`config.mk`:
```
export PLATFORM = asap7
export DESIGN_NAME = pht_ctrl
export DESIGN_NICKNAME = d
export VERILOG_FILES = /design/src/rtl/pht_pkg.sv /design/src/rtl/pht_sat2.sv /design/src/rtl/pht_ctrl.sv
export SDC_FILE = /design/constraint.sdc
export NUM_CORES = 1
export LEC_CHECK = 0
export ABC_CLOCK_PERIOD_IN_PS = 860
export BUFFER_PORTS_ARGS = -buffer_cell BUFx2_ASAP7_75t_R
export CORE_MARGIN = 1
export CORE_UTILIZATION = 31
export CORNER = BC
export CTS_CLUSTER_SIZE = 14
export DETAILED_ROUTE_END_ITERATION = 16
export SETUP_SLACK_MARGIN = 30.0
export SLEW_MARGIN = 30
export SYNTH_ARGS = -nofsm -noshare
export SYNTH_HDL_FRONTEND = slang
export SYNTH_HIERARCHICAL = 1
export SYNTH_MINIMUM_KEEP_SIZE = 0
export SYNTH_SLANG_ARGS = --single-unit
```
`constraint.sdc`:
```
# times in ps, capacitances in fF
create_clock -name clk -period 860 [get_ports clk]
set_input_delay 86 -clock clk [delete_from_list [all_inputs] [get_ports clk]]
set_output_delay 86 -clock clk [all_outputs]
set_load 2 [all_outputs]
```
`src/rtl/pht_pkg.sv`:
```
// Shared encodings for the branch pattern history table controller:
// 2-bit counter states, controller FSM states and the branch opcode.
package pht_pkg;

  localparam logic [1:0] SNT = 2'b00;
  localparam logic [1:0] WNT = 2'b01;
  localparam logic [1:0] WT  = 2'b10;
  localparam logic [1:0] ST  = 2'b11;

  localparam logic [6:0] OPC_BRANCH = 7'b1100011;

  typedef enum logic {
    INIT,
    RUN
  } pht_state_e;

endpackage

```
`src/rtl/pht_sat2.sv`:
```
// 2-bit saturating counter next-state: taken counts up to ST, not-taken
// counts down to SNT.
module pht_sat2
  import pht_pkg::*;
(
  input  logic [1:0] cur_i,
  input  logic       taken_i,
  output logic [1:0] next_o
);

  always_comb begin
    next_o = cur_i;
    if (taken_i) begin
      if (cur_i != ST) next_o = cur_i + 2'd1;
    end else begin
      if (cur_i != SNT) next_o = cur_i - 2'd1;
    end
  end

endmodule

```
`src/rtl/pht_ctrl.sv`:
```
// Pattern history table controller: gshare lookup for IF, resolution-time
// counter/history update from ID, post-reset init sweep and branch statistics.
module pht_ctrl
  import pht_pkg::*;
#(
  parameter int         IDX_W      = 6,
  parameter int         GHR_W      = 4,
  parameter logic [1:0] INIT_STATE = 2'b01,
  parameter int         STAT_W     = 16
) (
  input  logic                                clk,
  input  logic                                rst,
  input  logic                                CE,
  input  logic [31:0]                         lookup_pc,
  output logic [1:0]                          pht_out,
  output logic [IDX_W-1:0]                    lookup_idx,
  input  logic                                upd_valid,
  input  logic [IDX_W-1:0]                    upd_idx,
  input  logic                                upd_taken,
  input  logic                                upd_mispredict,
  output logic                                init_busy,
  output logic [((GHR_W > 0) ? GHR_W : 1)-1:0] ghr_out,
  output logic [STAT_W-1:0]                   br_cnt,
  output logic [STAT_W-1:0]                   mis_cnt,
  input  logic                                stat_clr
);

  localparam int DEPTH = 1 << IDX_W;
  localparam int GW    = (GHR_W > 0) ? GHR_W : 1;

  pht_state_e        state_q;
  logic [IDX_W-1:0]  ptr_q;
  logic              busy_q;
  logic [GW-1:0]     ghr_q;
  logic [GW-1:0]     ghr_d;
  logic [STAT_W-1:0] br_q;
  logic [STAT_W-1:0] mis_q;

  logic [1:0]        pht_mem [DEPTH];
  logic [IDX_W-1:0]  ghr_ext;
  logic [1:0]        upd_cur;
  logic [1:0]        upd_next;
  logic              upd_en;
  logic              unused_pc_bits;

  assign unused_pc_bits = ^{lookup_pc[31:IDX_W+2], lookup_pc[1:0]};

  assign upd_en = (state_q == RUN) && CE && upd_valid;

  // History shifts in the resolved outcome; with no history it stays zero.
  generate
    if (GHR_W == 0) begin : g_no_ghr
      assign ghr_d = '0;
    end else if (GHR_W == 1) begin : g_ghr1
      assign ghr_d = upd_taken;
    end else begin : g_ghrn
      assign ghr_d = {ghr_q[GW-2:0], upd_taken};
    end
  endgenerate

  always_comb begin
    ghr_ext         = '0;
    ghr_ext[GW-1:0] = ghr_q;
  end

  assign lookup_idx = lookup_pc[IDX_W+1:2] ^ ghr_ext;

  assign upd_cur = pht_mem[upd_idx];

  pht_sat2 u_sat (
    .cur_i   (upd_cur),
    .taken_i (upd_taken),
    .next_o  (upd_next)
  );

  // A lookup hitting the entry being written this edge sees the new value.
  always_comb begin
    pht_out = pht_mem[lookup_idx];
    if (state_q == INIT) begin
      pht_out = INIT_STATE;
    end else if (upd_en && (upd_idx == lookup_idx)) begin
      pht_out = upd_next;
    end
  end

  always_ff @(posedge clk) begin
    if (state_q == INIT) begin
      pht_mem[ptr_q] <= INIT_STATE;
    end else if (upd_en) begin
      pht_mem[upd_idx] <= upd_next;
    end
  end

  always_ff @(posedge clk or negedge rst) begin
    if (!rst) begin
      state_q <= INIT;
      ptr_q   <= '0;
      busy_q  <= 1'b1;
      ghr_q   <= '0;
      br_q    <= '0;
      mis_q   <= '0;
    end else begin
      case (state_q)
        INIT: begin
          ptr_q <= ptr_q + IDX_W'(1);
          if (ptr_q == IDX_W'(DEPTH - 1)) begin
            state_q <= RUN;
            busy_q  <= 1'b0;
          end
        end
        RUN: begin
          if (upd_en) ghr_q <= ghr_d;
        end
        default: state_q <= INIT;
      endcase

      // Clear takes priority over an increment in the same cycle.
      if (stat_clr) begin
        br_q  <= '0;
        mis_q <= '0;
      end else if (upd_en) begin
        if (br_q != {STAT_W{1'b1}}) br_q <= br_q + STAT_W'(1);
        if (upd_mispredict && (mis_q != {STAT_W{1'b1}})) mis_q <= mis_q + STAT_W'(1);
      end
    end
  end

  assign init_busy = busy_q;
  assign ghr_out   = ghr_q;
  assign br_cnt    = br_q;
  assign mis_cnt   = mis_q;

endmodule

```
==> summary.txt, run 1 <==
Synth
  – Yosys reg bits: 172
  – Sequential-to-total area share from yosys stat: 34.9%
  – Area contributors post-synth: DFFHQNx1 (24%), NAND2x1 (12%), DFFASRHQNx1 (11%), OA211x2 (7.6%), OA21x2 (7.0%)
  – Post-Syn Area: ~150 um^2
  – Mapped Cells: 1292
  – Mapped Avg Cell Area: 0.120 um^2
  – Yosys warnings: 33
  – Main synth FF type: DFFHQNx1
  – Synth top area share: between 20% and 30%
  – Cell taking the most area after synthesis: DFFHQNx1
  – FFs w/ async S/R, synth: 25.6%
  – Netlist cell types: 37

Global route
  – GR Layer Usage M4: 2.90%
  – Grt ovf: 0
  – Number of global-route vias before repair: 10200
  – M2 GRT Util: 20.1%
  – Gr usage total: 7.91%
  – M3 Use GR: 14.6%
  – Largest net degree at the start of global routing: 78
  – Wire length of the first global-routing pass: 5770 um
  – Top Usage Layer GRT: M2

Setup path
  – CP peak stage delay: 96 ps
  – Slowest cell on crit path: INVx1
  – Critical path peak fanout: 38
  – WP depth: 13
  – Worst R2R Start: pht_mem[51][1]
  – RR Endpoint: pht_mem[24][1]
  – Critical path arrival: 496 ps
  – Worst path cell trace: BUFx2 > INVx1 > OA211x2 > OR3x1 > OA211x2 > OR3x1 > AND3x1 > AO21x1 > INVx2 > MAJx2 > OR2x2 > OA222x2 > BUFx2
  – R2R depth: 12
  – CP Capture Type: output port
  – Register-to-register setup slack: 450 ps
  – Worst Path Buf+Inv: 4
  – CP startpoint kind: input port
  – Top delay family on crit path: buffers and inverters
  – WS Path Type: input port to output port
  – Required time worst endpoint: between 700 and 800 ps

Power and ir drop
  – P_leak: 112 nW
  – Peak supply drop: 1.97 mV
  – Power Dens Cells: 4270 nW/um^2
  – Tot Pwr: 0.000718 W

Die
  – Die height: 24.3 um
  – Core area: 494 um^2
  – # rows: 82
  – Die area: 592 um^2
  – Initial Utilization: 31.3%
  – IO Count: 90
  – Die X: between 20 and 25 um

Clocking
  – CTS H-tree depth: 4
  – Latest clock arrival within the worst-skew pair: ~63 ps
  – Post_cts resized: 0
  – Post-CTS setup buffer count: 0
  – CTS Buf Count: 17
  – Clock slew at reported path FFs: 10 ps
  – Max clock buf depth: 2
  – CTS Hold Bufs: 0
  – CTS root buf: BUFx8
  – CTS sink cnt: between 150 and 200
  – CTS tree: built

STA
  – Minimum clock period: 582 ps
  – Worst Hold Margin: 37.1 ps
  – RSZ-0062 raised after global routing: false
  – Final Hold Viols: 0
  – Max Clk Rate: roughly 1.7 GHz
  – Total negative setup slack: 0 ps
  – Setup violators final: 0
  – Clk_skew: 6.18 ps
  – Slew margin rel.: between 30% and 40%
  – Final Max Tran Viols: 0
  – Slew @ Worst Pin: 208 ps
  – Fin crit share: around two thirds

Drt
  – Total number of vias: 11800
  – Vias per cell: 7.80
  – Routed M3 length: 1770 um
  – DR DRC count: 0
  – M4 wire length: 436 um
  – DR WL/cell: 2.59 um
  – First-pass DRT Iterations: 4
  – Routed M2 length: 1650 um
  – Initial drt markers: 355
  – Number of routed nets with antenna violations: 0
  – Post-Route WL: between 3000 and 4000 um

Final layout
  – Final core utilization: between 30% and 40%
  – Most common cell after layout, fill and taps aside: NAND2x1
  – N_diodes: 0
  – Area Overhead vs Synth: 8.66%
  – Filler cell count in the final layout: 2347
  – Layout cell share with drive strength beyond 1: roughly a third
  – # nets final: 1377
  – Most frequent cells in the layout: NAND2x1 (220), DFFHQNx1 (128), INVx1 (124)

Worst hold path
  – Hold crit path type: input port to flip-flop
  – Hold path cells: 2
  – Hold endpoint: br_cnt[15]
  – Min-delay src: stat_clr

Place
  – GPL Wtd Cong: 0.573
  – Detailed Place HPWL: 2570 um
  – I/O Buffers: 63

Run status
  – Status: completed

Job
  – Max Cap Violations: 0
-- cells in the mapped netlist (33+ instances only) --
| cell type | count |
|---|---|
| OA21x2 | 106 |
| INVx1 | 124 |
| OR3x1 | 110 |
| NAND2x1 | 220 |
| OA211x2 | 101 |
| OR2x2 | 37 |
| BUFx2 | 77 |
| DFFHQNx1 | 128 |
| NOR2x1 | 33 |
| DFFASRHQNx1 | 44 |
| AND2x2 | 49 |
| AO21x1 | 74 |
| AND3x1 | 58 |
-- worst register-to-register path, delay by kind of cell, from the launching register on --
family | cells | stage delay [ps]
simple gates | 4 | 164
compound gates | 5 | 107
buf+inv | 2 | 57
flops | 1 | 46
fa+ha+maj | 1 | 26
-- final cells by class --
cell class	count	area, um^2	share of cell area (%)
clock inverter	8	0.977	0.581
sequential	172	54.0	32.1
tie	44	1.92	1.15
timing repair buffer	69	5.66	3.37
inverter	129	5.73	3.41
multi-input combinational	899	87.9	52.3
tap	164	4.78	2.85
clock buffer	24	7.12	4.23
-- stage by stage --
stage               instance area (um^2)  setup WS [ps]  instances
finish                               168            278       1509
global route                         168            277       1509
CTS                                  167            288       1507
detailed placement                   159            245       1475
global placement                     159            244       1475
floorplan                            157            440       1335
-- how the worst max path moves through the flow --
stage	endpoint	from
after floorplan	pht_out[0]	upd_idx[1]
after global placement	pht_mem[26][1]	upd_idx[0]
after detailed placement	pht_mem[27][1]	upd_idx[0]
after CTS	pht_out[1]	ghr_out[0]
after global routing	pht_out[0]	upd_idx[0]
final	pht_out[0]	upd_idx[0]
-- per-layer routing --
metal / vias to the layer above / share of wire (%)
M1: 4415 / -
M2: 6592 / 42
M3: 727 / 45
M4: 34 / 11
M5: 0 / 1.0
M6: 0 / 0
M7: - / 0
-- logic make-up (layout without fill, tap and decap cells) --
family          Yosys count  count (layout)  synth area share (%)
flops                   172             172                  34.9
compound gates          334             334                  23.1
buf+inv                 220             230                  8.24
xor+xnor                 25              25                  2.60
fa+ha+maj                 2               2                 0.170
other cells               1              44                0.0283
simple gates            538             538                  31.0
-- flip-flops by register name (all words and copies together) (netlist names) --
| name | cells |
|---|---|
| init_busy | 1 |
| ptr_q | 6 |
| state_q | 1 |
| mis_cnt | 16 |
| ghr_out | 4 |
| br_cnt | 16 |
| pht_mem | 128 |
-- power breakdown --
group	leakage [nW]	switching, W	internal, W
Clock	7.75	0.000141	0.000245
Combinational	81.2	0.0000363	0.0000279
Sequential	22.6	0.000000126	0.000268
Total	112	0.000178	0.000540
Power figures use the tool's default switching activity.
==> inputs of run 2 (changes only) <==
- ABC_CLOCK_PERIOD_IN_PS: 860 -> 500
- clock period: 860 -> 500 ps (I/O delays scaled with it)
==> summary.txt, run 2 (synthesis results as in run 1) <==
Drt
  – Post-Route WL: ~3900 um
  – First-pass DRT Iterations: 4
  – Top sig layer: M5
  – DR DRC count: 0
  – Total number of vias: 11800
  – Initial drt markers: 332
  – Routed M2 length: 1640 um
  – Vias per cell: 7.75
  – Routed M3 length: 1750 um
  – Number of routed nets with antenna violations: 0
  – M4 wire length: ~460 um
  – DR WL/cell: 2.55 um

Die
  – Die X: between 20 and 25 um
  – Die area: 592 um^2
  – # rows: 82
  – IO Count: 90
  – Core area: between 400 and 500 um^2
  – Die height: 24.3 um
  – Initial Utilization: 31.3%

Global route
  – Number of global-route vias before repair: 10200
  – Gr usage total: 7.93%
  – Wire length of the first global-routing pass: 5780 um
  – Largest net degree at the start of global routing: 65
  – Grt ovf: 0

Clocking
  – CTS H-tree depth: 4
  – CTS sink cnt: 172
  – Clock slew at reported path FFs: 12 ps
  – CTS tree: built
  – CTS root buf: BUFx8
  – CTS Buf Count: 17
  – Latest clock arrival within the worst-skew pair: 64 ps
  – Max clock buf depth: 2

Place
  – Detailed Place HPWL: about 2600 um
  – GPL Wtd Cong: 0.583
  – I/O Buffers: 63

Setup path
  – Required time worst endpoint: roughly 450 ps
  – WS Path Type: flip-flop to output port
  – Critical path peak fanout: 64
  – Worst R2R Start: state_q
  – CP startpoint kind: flip-flop
  – RR Endpoint: pht_mem[27][1]
  – Critical path arrival: 379 ps
  – CP Capture Type: output port
  – Register-to-register setup slack: between 100 and 150 ps
  – R2R depth: 7

STA
  – Clk_skew: 7.55 ps
  – Setup violators final: 0
  – Final Hold Viols: 0
  – Fin crit share: a little under nine tenths
  – RSZ-0062 raised after global routing: false
  – Max Clk Rate: 2.33 GHz
  – Total negative setup slack: 0 ps
  – Minimum clock period: 429 ps
  – Worst Hold Margin: 11.8 ps
  – Final Max Tran Viols: 0
  – Slew margin rel.: 46.1%
  – Slew @ Worst Pin: 173 ps

Worst hold path
  – Hold path cells: 3
  – Min-delay src: stat_clr
  – Hold endpoint: br_cnt[15]
  – Hold crit path type: input port to flip-flop

Power and ir drop
  – P_sw: 0.000304 W
  – Clock power frac: 52.6%
  – Power Dens Cells: 7150 nW/um^2
  – Switch share: between 20% and 30%
  – Logic gate share of total power: under 10%
  – Int Power: 0.000898 W
  – P_leak: 112 nW
  – Peak supply drop: 3.63 mV
  – Sequential power share: between 30% and 40%

Final layout
  – # nets final: around 1400
  – Most common cell after layout, fill and taps aside: NAND2x1
  – Layout cell share with drive strength beyond 1: roughly 33%
  – Area Overhead vs Synth: 8.69%
  – N_diodes: 0
  – Largest register FFs: 128
  – Most frequent cells in the layout: NAND2x1 (220), DFFHQNx1 (128), INVx1 (124)
  – Most flops, register: pht_mem

Job
  – Max Cap Violations: 0

Run status
  – Status: completed
run 2: what timing repair did:
item,4_1_cts,5_1_grt
hold endpoints to repair,1,0
setup buffers,0,0
gates resized for setup,0,0
hold buffers,1,0
run 2: worst max-delay path by stage:
| stage | startpoint | to | slack (ps) | depth (start not counted) |
|---|---|---|---|---|
| final | ghr_out[0] | pht_out[1] | 71 | 9 |
| after global routing | ghr_out[0] | pht_out[1] | 63 | 9 |
| after CTS | ghr_out[0] | pht_out[1] | 79 | 9 |
| after detailed placement | upd_idx[1] | pht_mem[4][1] | 81 | 14 |
| after global placement | upd_idx[1] | pht_mem[24][1] | 82 | 14 |
| after floorplan | upd_idx[1] | pht_mem[48][1] | 127 | 15 |
run 2: cell type report:
type,count,area (um^2)
Tie cell,44,1.92
Inverter,129,5.73
Timing Repair Buffer,80,6.37
Tap cell,164,4.78
Clock buffer,21,6.53
Sequential cell,172,54.0
Multi-Input combinational cell,899,87.9
Fill cell,2346,326
Clock inverter,11,0.889
run 2: metal layers:
metal | vias up | GRT usage [%]
M6 | 0 | 0
M3 | 774 | 14.5
M5 | 0 | 1.16
M4 | 49 | 3.17
M2 | 6517 | 20.0
M1 | 4436 | -
M7 | - | 0
run 2: critical path: stages, from the launching register on:
cell	delay, ps
DFFASRHQNx1	44
XOR2x2	27
INVx3	48
BUFx3	43
NAND2x1	9
AO33x2	32
OR3x1	24
AND4x1	16
AO221x1	25
BUFx2	17
run 2: power by group through the flow:
stage	combinational, W	sequential, W	clock, W
after floorplan	0.0000872	0.000475	0
after global placement	0.000107	0.000475	0
after detailed placement	0.000107	0.000475	0
after CTS	0.000107	0.000461	0.000637
after global routing	0.000112	0.000461	0.000653
final	0.000109	0.000461	0.000632
run 2: through the flow:
| stage | worst slack (ps) | area [um^2] | total power (W) | utilization, % | cells |
|---|---|---|---|---|---|
| floorplan | 127 | 157 | 0.000562 | - | 1335 |
| global placement | 82.0 | 161 | 0.000582 | 32.5 | 1487 |
| detailed placement | 81.4 | 161 | 0.000582 | 32.5 | 1487 |
| CTS | 78.9 | 168 | 0.00121 | 34.0 | 1520 |
| global route | 62.9 | 168 | 0.00123 | 34.0 | 1520 |
| finish | 71.3 | 168 | 0.00120 | 34.0 | 1520 |
